**config.mk**
```make
export PLATFORM = ihp-sg13g2
export DESIGN_NAME = spi_slave
export DESIGN_NICKNAME = d
export VERILOG_FILES = /design/src/rtl/spi_slave.sv
export SDC_FILE = /design/constraint.sdc
export NUM_CORES = 1
export LEC_CHECK = 0
export ABC_CLOCK_PERIOD_IN_PS = 1700
export BUFFER_PORTS_ARGS = -buffer_cell sg13g2_buf_2
export CAP_MARGIN = 5
export CORE_UTILIZATION = 40
export DETAILED_ROUTE_END_ITERATION = 8
export PLACE_DENSITY = 0.68
export SYNTH_ARGS = -nofsm -noshare
export SYNTH_HDL_FRONTEND = slang
export SYNTH_SLANG_ARGS = --single-unit
```
**constraint.sdc**
```tcl
create_clock -name clk -period 1.7 [get_ports clk]
set_clock_uncertainty 0.15 [all_clocks]
set_input_delay 0.255 -clock clk [delete_from_list [all_inputs] [get_ports clk]]
set_output_delay 0.255 -clock clk [all_outputs]
set_load 0.1 [all_outputs]
```
**src/rtl/spi_slave.sv**
```systemverilog
// rtl/spi_slave.sv - oversampled SPI responder with one-entry transmit holding register
module spi_slave #(
    parameter int         CPOL      = 1,
    parameter int         CPAH      = 1,
    parameter logic [7:0] IDLE_BYTE = 8'hFF
) (
    input  logic       clk,
    input  logic       rst_n,
    input  logic       spi_clk,
    input  logic       spi_cs,
    input  logic       spi_mosi,
    output logic       spi_miso,
    input  logic [7:0] tx_data,
    input  logic       tx_load,
    output logic       tx_full,
    output logic [7:0] rx_data,
    output logic       rx_valid,
    output logic       busy
);

    localparam logic IDLE_LVL    = (CPOL != 0);
    localparam logic SAMPLE_LEAD = (CPAH == 0);

    typedef enum logic {S_IDLE, S_ACTIVE} state_t;

    state_t     state, state_nxt;
    logic       clk_s1, clk_s2, clk_prev;
    logic       cs_s1, cs_s2;
    logic       mosi_s1, mosi_s2;
    logic [2:0] bit_cnt;
    logic [7:0] rx_shift;
    logic [7:0] tx_shift;
    logic [7:0] tx_hold;
    logic       fresh;

    logic       lead_edge, trail_edge, in_frame;
    logic       sample_edge, shift_edge;
    logic       entry, exit_frame, mid_reload, reload_now;
    logic [7:0] next_byte;

    assign lead_edge   = (clk_s2 != IDLE_LVL) && (clk_prev == IDLE_LVL);
    assign trail_edge  = (clk_s2 == IDLE_LVL) && (clk_prev != IDLE_LVL);
    assign in_frame    = (state == S_ACTIVE) && !cs_s2;
    assign sample_edge = in_frame && (SAMPLE_LEAD ? lead_edge : trail_edge);
    assign shift_edge  = in_frame && (SAMPLE_LEAD ? trail_edge : lead_edge);
    assign entry       = (state == S_IDLE) && !cs_s2;
    assign exit_frame  = (state == S_ACTIVE) && cs_s2;
    // The first byte of a frame is already in tx_shift from entry; later bytes
    // are fetched at the shift edge that drives their bit 7 (byte boundary).
    assign mid_reload  = shift_edge && (bit_cnt == 3'd0) && (SAMPLE_LEAD || !fresh);
    assign reload_now  = entry || mid_reload;
    assign next_byte   = tx_full ? tx_hold : IDLE_BYTE;

    // Two-flop synchronisers for all SPI pins, plus previous-value flop for clock edges
    always_ff @(posedge clk or negedge rst_n) begin
        if (!rst_n) begin
            clk_s1   <= IDLE_LVL;
            clk_s2   <= IDLE_LVL;
            clk_prev <= IDLE_LVL;
            cs_s1    <= 1'b1;
            cs_s2    <= 1'b1;
            mosi_s1  <= 1'b0;
            mosi_s2  <= 1'b0;
        end else begin
            clk_s1   <= spi_clk;
            clk_s2   <= clk_s1;
            clk_prev <= clk_s2;
            cs_s1    <= spi_cs;
            cs_s2    <= cs_s1;
            mosi_s1  <= spi_mosi;
            mosi_s2  <= mosi_s1;
        end
    end

    // Frame state register
    always_ff @(posedge clk or negedge rst_n) begin
        if (!rst_n) begin
            state <= S_IDLE;
        end else begin
            state <= state_nxt;
        end
    end

    // Frame follows the synchronised chip select
    always_comb begin
        state_nxt = state;
        case (state)
            S_IDLE:   if (!cs_s2) state_nxt = S_ACTIVE;
            S_ACTIVE: if (cs_s2)  state_nxt = S_IDLE;
            default:  state_nxt = S_IDLE;
        endcase
    end

    // Busy reflects an open frame
    always_comb begin
        busy = (state == S_ACTIVE);
    end

    // Shift datapath: receive deserialiser, transmit serialiser and bit counter
    always_ff @(posedge clk or negedge rst_n) begin
        if (!rst_n) begin
            spi_miso <= 1'b1;
            rx_data  <= 8'h00;
            rx_valid <= 1'b0;
            rx_shift <= 8'h00;
            tx_shift <= 8'h00;
            bit_cnt  <= 3'd0;
            fresh    <= 1'b0;
        end else begin
            rx_valid <= 1'b0;
            if (exit_frame) begin
                bit_cnt  <= 3'd0;
                spi_miso <= 1'b1;
            end else if (entry) begin
                bit_cnt <= 3'd0;
                fresh   <= 1'b1;
                if (SAMPLE_LEAD) begin
                    spi_miso <= next_byte[7];
                    tx_shift <= {next_byte[6:0], 1'b0};
                end else begin
                    tx_shift <= next_byte;
                end
            end else begin
                if (sample_edge) begin
                    rx_shift <= {rx_shift[6:0], mosi_s2};
                    bit_cnt  <= bit_cnt + 3'd1;
                    if (bit_cnt == 3'd7) begin
                        rx_data  <= {rx_shift[6:0], mosi_s2};
                        rx_valid <= 1'b1;
                    end
                end
                if (shift_edge) begin
                    fresh <= 1'b0;
                    if (mid_reload) begin
                        spi_miso <= next_byte[7];
                        tx_shift <= {next_byte[6:0], 1'b0};
                    end else begin
                        spi_miso <= tx_shift[7];
                        tx_shift <= {tx_shift[6:0], 1'b0};
                    end
                end
            end
        end
    end

    // One-entry holding register; a load coinciding with a reload refills it
    always_ff @(posedge clk or negedge rst_n) begin
        if (!rst_n) begin
            tx_full <= 1'b0;
            tx_hold <= 8'h00;
        end else if (reload_now && tx_full) begin
            tx_full <= tx_load;
            if (tx_load) tx_hold <= tx_data;
        end else if (tx_load && !tx_full) begin
            tx_full <= 1'b1;
            tx_hold <= tx_data;
        end
    end

endmodule
```
==> results.cfg, run 1 <==
[floorplanning]
std_cell_rows = 24
num_io_pins = 26
die_w_um = 128
core_area_um2 = 8400
dieArea_um2 = 16500
die_h_um = 128
start_util = 0.415
n_tap_cell = 0

[clocking]
clock_path_buffers = 2
cts.reportedPaths.clkPinSlew_ns = 0.04
cts_tree = done
cts_buffers = 9
ctsResizeCount = 0
cts-root-buf = buf_4
cts.sinks = 46
insertion_delay_ns = 0.23
h-tree-depth = 3

[synthesis]
synth_top_area_share = 0.647
synth_warnings = 1
ys_seq_area_frac = 0.647
ys.flop_type = dfrbpq_1
synthesis.area_um2 = 3490
synth.most_common_cell = dfrbpq_1
avgSynthCellArea_um2 = 22.3
synth_nets = 170
synth_top_cell_by_area = dfrbpq_1
synthTopCellsByArea = dfrbpq_1 (65%), mux2_1 (14%), o21ai_1 (2.6%)
synthTopCellsByCount = dfrbpq_1 (46), mux2_1 (26), nor2_1 (10), o21ai_1 (10), a21oi_1 (9)
synth_cell_types = 23
syn_inst = 156
ys_ff_latch = 46

[layout]
syn2layout_area_growth_pct = 13.6
drive_gt1_frac = 0.176
n_antenna_cell = 0
nets = 218
multi_input_comb_area_um2 = 1140
seq_area_um2 = 2250
fillers = 480

[pwr]
power.leakage_nw = 300
power_density_nw_per_um2 = 586
ir_worst_vdd_v = 0.00367

[grt]
gr-usage-metal3 = 0.0799
busiest_layer = Metal2
grt_usage = 0.0469
gr-usage-metal4 = 0.000291
antenna_found_initial = 0
use_metal2 = 0.111
grt_overflow_total = 0
grt_pass1_vias = 1358
grt_pass1_wl_um = 8250
grt_max_degree = 9

[worst_setup_path]
critPathRequiredTime_ns = 1.66
cp-start-kind = flip-flop
path_cells = nor2b_1 > nand2b_1 > o21ai_1 > mux2_1
setup.worst_path.end_class = flip-flop
critical_path.top_delay_family = compound AO/OA/AOI/OAI gates
cp-startpoint = cs_s2$_DFF_PN1_
critPathBufInv = 0
cpMaxStageDelayCell = o21ai_1
r2r_start = cs_s2$_DFF_PN1_
worst_ep_arrival_time_ns = 1.38
worstSetupPathType = flip-flop to flip-flop
max_stage_delay_ns = 0.44
worstPathMaxFanout = 8

[drt]
routed_wl_um = 4890
drtPass1Iterations = 4
via_per_inst = 5.95
vias = 1214
drc = 0
antenna_left = 0
drt_iter0_drc = 44
wire_per_inst_um = 24.0

[timing]
drv_fanout = 0
setup_violations = 0
fin_crit_ns = 1.42
fin_ws_ns = 0.278
hold_slack_ns = 0.0454
fmaxAchievable_ghz = 0.703
fin_tns_setup_ns = 0
grt_setup_unrepaired = false
slew_viol_final = 0
post-route-period-util = 0.836
max-slew-margin-rel = 0.788
hold_viol_final = 0
tightest_slew_ns = 0.533

[status]
status = complete, no violations

[worst_hold_path]
min-delay-start = cs_s1$_DFF_PN1_
hp-class = flip-flop to flip-flop

[placed_design]
gp_congestion = 0.467
port_buffers = 25
dp_slack_ns = 0.273
hpwl_um = 3600

[job]
maxCapViolations = 0
-- sequential cells by signal (all words and copies together) (netlist names), 3 cells and up --
| register | cells |
|---|---|
| tx_shift | 8 |
| bit_cnt | 3 |
| tx_hold | 8 |
| rx_shift | 7 |
| rx_data | 8 |
-- layer usage --
| layer | share of wire | routed length, µm |
|---|---|---|
| Metal2 | 0.51 | 2500 |
| Metal3 | 0.48 | 2370 |
| Metal4 | 0.0061 | 30 |
| Metal5 | 0 | 0 |
-- layout by cell type (no fill, tap or decap), types with 6 or more instances in the layout --
cell	instances
nand3_1	7
buf_4	9
nor2_1	10
buf_2	26
nand2b_1	6
mux2_1	26
buf_1	14
o21ai_1	10
dfrbpq_1	46
inv_1	10
a21oi_1	9
-- kinds of logic after synthesis --
logic type	count (synthesis)	share of synthesized area
multiplexers	26	0.135
buffers and inverters	14	0.0276
XOR/XNOR	1	0.00416
flip-flops	46	0.647
AO/OA/AOI/OAI	23	0.0635
AND/OR/NAND/NOR	46	0.123
-- path summary, 6_finish.rpt --
kind,endpoint,slack [ns],cells past startpoint
worst max-delay path,tx_hold[4]$_DFFE_PN0P_,0.28,4
worst min-delay path,cs_s2$_DFF_PN1_,0.05,0
worst max register to register,tx_hold[4]$_DFFE_PN0P_,0.28,4
worst min register to register,cs_s2$_DFF_PN1_,0.05,0
max in group asynchronous,rx_data[5]$_DFFE_PN0P_,0.86,3
min in group asynchronous,spi_miso$_DFFE_PN1P_,0.10,1
-- per-stage QoR --
stage | total power, mW | instance area [µm²] | cells | utilization
6_report | 2.32 | 3960 | 204 | 0.471
4_1_cts | 2.34 | 3960 | 204 | 0.471
3_3_place_gp | 1.91 | 3770 | 190 | 0.449
5_1_grt | 2.43 | 3960 | 204 | 0.471
3_5_place_dp | 1.92 | 3770 | 190 | 0.449
2_1_floorplan | 1.84 | 3490 | 156 | -
-- report_power, final --
part	internal, mW	total, mW	switching, mW
clock	0.198	0.421	0.223
sequential	1.62	1.68	0.0592
combinational	0.118	0.218	0.0999
total	1.94	2.32	0.382
-- layout make-up --
type,instances,area share
timing repair buffer,43,0.0976
sequential,46,0.569
multi-input combinational,96,0.287
clock inverter,2,0.00275
clock buffer,9,0.0330
inverter,8,0.0110
-- repair_timing --
| action | in CTS | in global routing |
|---|---|---|
| setup buffers | 0 | 0 |
| endpoints found under the hold margin | 3 | 0 |
| hold buffers | 3 | 0 |
Power figures use the tool's default switching activity.
==> inputs of run 2 (changes only) <==
ABC_CLOCK_PERIOD_IN_PS = 1200   (was 1700)
PLACE_DENSITY = 0.71   (was 0.68)
clock period = 1.2 ns   (was 1.7 ns; I/O delays follow)
==> run 2 against run 1 <==
Combinational power increased by 67%. Register-to-register slack worse by 0.20 ns. Critical path depth is 1 higher.
==> results.cfg, run 2 (synthesis results as in run 1) <==
[status]
status = complete, no violations

[worst_setup_path]
worstPathMaxFanout = 7
path_cells = nor4_2 > buf_2 > mux2_1 > a221oi_1 > nor2_1
r2r_slack_ns = 0.08
worst_ep_arrival_time_ns = 1.09
cpMaxStageDelayCell = dfrbpq_1
cp-start-kind = flip-flop
max_stage_delay_ns = 0.20
setup.worst_path.end_class = flip-flop
worstSetupPathType = flip-flop to flip-flop
critPathRequiredTime_ns = 1.17
rr_worst_depth = 5

[floorplanning]
core_area_um2 = 8400
start_util = 0.415
n_tap_cell = 0
dieArea_um2 = 16500
die_w_um = 128
num_io_pins = 26
die_h_um = 128
std_cell_rows = 24

[drt]
drtPass1Iterations = 4
wire_per_inst_um = 22.6
routed_wl_um = 5180
via_per_inst = 5.70
wl_metal2_um = 2850
drc = 0
vias = 1306
antenna_left = 0
metal3_length_um = 2320
drt_iter0_drc = 77
wl_metal4_um = 13

[clocking]
insertion_delay_ns = 0.23
cts_tree = done
cts.sinks = 46
cts_buffers = 9
cts.reportedPaths.clkPinSlew_ns = 0.05
h-tree-depth = 3
cts-root-buf = buf_4
clock_path_buffers = 2

[timing]
drv_fanout = 0
fin_crit_ns = 1.12
post-route-period-util = 0.935
setup_violations = 0
slew_viol_final = 0
grt_setup_unrepaired = true
tightest_slew_ns = 0.232
max-slew-margin-rel = 0.907
hold_viol_final = 0
fmaxAchievable_ghz = 0.891

[grt]
grt_pass1_vias = 1407
antenna_found_initial = 0
grt_overflow_total = 0
grt_pass1_wl_um = 8510
grt_max_degree = 9
grt_usage = 0.0475

[pwr]
ir_worst_vdd_v = 0.00514
power.leakage_nw = 284
p_total_mw = 3.40
power_density_nw_per_um2 = 785

[placed_design]
port_buffers = 25
hpwl_um = 3680
gp_congestion = 0.474
dpl_cell_area_um2 = 3870

[layout]
drive_gt1_frac = 0.245
final_common_cell = dfrbpq_1
layout_common_cells = dfrbpq_1 (43), buf_2 (32), mux2_1 (26), buf_1 (18), dlygate4sd3_1 (13)
nets = 238
n_antenna_cell = 0
syn2layout_area_growth_pct = 24.4
largestRegisters = rx_data (8), tx_hold (8), tx_shift (8)
final_area_um2 = 4340

[worst_hold_path]
worst_hold_path.num_cells = 0
hp-class = flip-flop to flip-flop

[job]
maxCapViolations = 0
run 2: cell count changes in the layout (fill, tap and decap cells not counted), sizes merged:
cell         delta
buf            +15
dlygate4sd3    +10
run 2: critical path: cells and delay by family, from the launching register on:
kind / cells / cell delay, ns
DFF: 1 / 0.20
and+or+nand+nor: 2 / 0.20
muxes: 1 / 0.17
buffers and inverters: 1 / 0.15
AOI/OAI and AO/OA: 1 / 0.14
run 2: worst paths after layout:
kind | start | endpoint
min in group asynchronous | rst_n | rx_data[3]$_DFFE_PN0P_
worst max register to register | fresh$_DFFE_PN0P_ | tx_shift[2]$_DFFE_PN0P_
worst min-delay path | clk_s1$_DFF_PN1_ | clk_s2$_DFF_PN1_
max in group asynchronous | rst_n | cs_s1$_DFF_PN1_
worst min register to register | clk_s1$_DFF_PN1_ | clk_s2$_DFF_PN1_
worst max-delay path | fresh$_DFFE_PN0P_ | tx_shift[2]$_DFFE_PN0P_
run 2: cell type report:
class	instances	area, µm²
flip-flops and latches	46	2260
clock buffers	14	167
clock inverters	2	10.9
repair buffers	63	688
inverters	8	43.5
fillers	462	4070
multi-input cells	96	1170
run 2: stage by stage:
stage	worst slack, ns	util	hold slack [ns]	std cells	setup TNS (ns)
CTS	0.00957	0.505	0.00282	225	0
floorplan	0.00619	-	0.0336	156	0
global placement	0.0595	0.461	0.0359	197	0
finish	0.0778	0.516	0.0461	229	0
detailed placement	0.0108	0.461	0.0348	197	0
global route	-0.00344	0.516	0.0500	229	-0.00344
run 2: metal layers:
| metal | vias up | part of all wire | global-route usage |
|---|---|---|---|
| Metal1 | 714 | - | - |
| Metal2 | 587 | 0.55 | 0.119 |
| Metal3 | 5 | 0.45 | 0.0760 |
| Metal4 | 0 | 0.0025 | 0 |
| Metal5 | - | 0 | 0 |
run 2: what timing repair did:
item / in CTS / in global routing
gates resized for setup: 0 / 10
setup endpoints to repair: 0 / 25
hold endpoints to repair: 12 / 1
setup buffers: 0 / 3
hold buffers: 12 / 1
run 2: power by group:
group	internal (mW)	switching, mW
clock	0.327	0.333
sequential	2.30	0.0777
combinational	0.205	0.158
total	2.83	0.569
==> inputs of run 3 (changes only) <==
ABC_CLOCK_PERIOD_IN_PS = 1000   (was 1200)
clock period = 1 ns   (was 1.2 ns; I/O delays follow)
==> run 3 against run 2 <==
The flow now finishes with violations (setup timing). Flip-flop and latch count is the same. Wire length up 14%. Global-route usage grew 0.63 points. Sequential share of layout area fell by 3.6 points. Register-to-register slack lost 0.20 ns. Power grew 23%. Hold slack got worse by 0.015 ns. Combinational power rose by 44%. Setup slack got worse by 0.20 ns. Die area is the same. Critical path depth unchanged. Highest routed layer unchanged.
==> results.cfg, run 3 (synthesis results as in run 1) <==
[floorplanning]
num_io_pins = 26
die_h_um = 128
dieArea_um2 = 16500
die_w_um = 128
std_cell_rows = 24
n_tap_cell = 0
core_area_um2 = 8400
start_util = 0.415

[pwr]
power.leakage_nw = 270
power_density_nw_per_um2 = 897
ir_worst_vdd_v = 0.00718

[layout]
final_common_cell = dfrbpq_1
final_area_um2 = 4670
syn2layout_area_growth_pct = 34.1
n_antenna_cell = 0
nets = 259
drive_gt1_frac = 0.304
largestRegisters = rx_data (8), tx_hold (8), tx_shift (8)
final_cell_count_no_fill = 250
layout_common_cells = dfrbpq_1 (40), buf_2 (32), buf_1 (29), mux2_1 (26), buf_4 (14)
fillers = 432

[timing]
slew_viol_final = 0
fin_ws_ns = -0.121
tightest_slew_ns = 0.216
hold_slack_ns = 0.0315
fmaxAchievable_ghz = 0.892
hold_viol_final = 0
drv_fanout = 0
max-slew-margin-rel = 0.914
post-route-period-util = 1.12
grt_setup_unrepaired = true
setup_violations = 34
fin_crit_ns = 1.12

[clocking]
cts-root-buf = buf_4
cts_tree = done
insertion_delay_ns = 0.23
h-tree-depth = 3
clock_path_buffers = 2
cts.sinks = 46
cts_buffers = 9
cts.reportedPaths.clkPinSlew_ns = 0.05

[drt]
drc = 0
drtPass1Iterations = 4
routed_wl_um = 5890
antenna_left = 0
via_per_inst = 5.57
vias = 1393
drt_iter0_drc = 43
wire_per_inst_um = 23.5

[worst_hold_path]
hp-class = primary input to asynchronous set/reset pin

[grt]
grt_pass1_vias = 1499
grt_pass1_wl_um = 9610
grt_overflow_total = 0
grt_usage = 0.0538
grt_max_degree = 9
antenna_found_initial = 0

[placed_design]
gp_congestion = 0.471
dp_slack_ns = -0.135
hpwl_um = 4260
dp.cells = 215
dpl_cell_area_um2 = 4120
port_buffers = 25

[status]
violations = setup timing
status = finished, violations left

[worst_setup_path]
critPathRequiredTime_ns = 0.96
setup.worst_path.end_class = flip-flop
cp-start-kind = flip-flop
worstSetupPathType = flip-flop to flip-flop
worstPathMaxFanout = 8
worst_ep_arrival_time_ns = 1.08
r2r_start = cs_s2$_DFF_PN1_
cp-startpoint = cs_s2$_DFF_PN1_

[job]
maxCapViolations = 0
[run 3: changes by cell type in the layout (fill, tap and decap cells not counted), sizes merged]
cell / delta
buf: +22
dlygate4sd3: -1
[run 3: cell type report]
cell class | instances | area, µm² | area share
sequential | 46 | 2260 | 0.484
multi-input combinational | 96 | 1200 | 0.256
timing repair buffer | 84 | 992 | 0.212
clock buffer | 14 | 167 | 0.0357
inverter | 8 | 43.5 | 0.00932
clock inverter | 2 | 10.9 | 0.00233
[run 3: path summary, 6_finish.rpt]
| path | cells past startpoint | to | slack, ns |
|---|---|---|---|
| worst max-delay path | 5 | tx_hold[1]$_DFFE_PN0P_ | -0.12 |
| max in group asynchronous | 3 | rx_data[0]$_DFFE_PN0P_ | 0.42 |
| min in group clk | 0 | mosi_s2$_DFF_PN0_ | 0.04 |
| worst min register to register | 0 | mosi_s2$_DFF_PN0_ | 0.04 |
| worst min-delay path | 1 | rx_shift[2]$_DFFE_PN0P_ | 0.03 |
| worst max register to register | 5 | tx_hold[1]$_DFFE_PN0P_ | -0.12 |
[run 3: metrics by stage]
step	TNS [ns]	total power [mW]	util
global route	-4.61	4.36	0.556
CTS	-2.31	4.21	0.552
detailed placement	-2.90	3.34	0.490
finish	-2.45	4.19	0.556
global placement	-1.88	3.32	0.490
floorplan	-4.22	3.16	-
[run 3: layer usage]
metal / track usage / wire length [µm] / up-vias / part of all wire
Metal4: 0.00291 / 190 / 0 / 0.032
Metal5: 0 / 0 / - / 0
Metal2: 0.144 / 3410 / 602 / 0.58
Metal1: - / - / 766 / -
Metal3: 0.0771 / 2280 / 25 / 0.39
[run 3: what timing repair did]
action                     in CTS  in global routing
pin swaps                      11                  3
setup endpoints to repair      37                 41
gates resized for setup        16                 10
hold endpoints to repair       12                  0
hold buffers                   12                  0
setup buffers                   9                  1
[run 3: critical path, cell delays in order (launching register included)]
cell and delay, ns:
dfrbpq_2 0.20, nor2b_2 0.09, nand2b_2 0.11, o21ai_1 0.13
buf_4 0.16, mux2_1 0.17
[run 3: report_power, final]
part | internal [mW] | switching, mW | total (mW)
logic | 0.312 | 0.213 | 0.525
clock network | 0.393 | 0.406 | 0.799
registers | 2.77 | 0.101 | 2.87
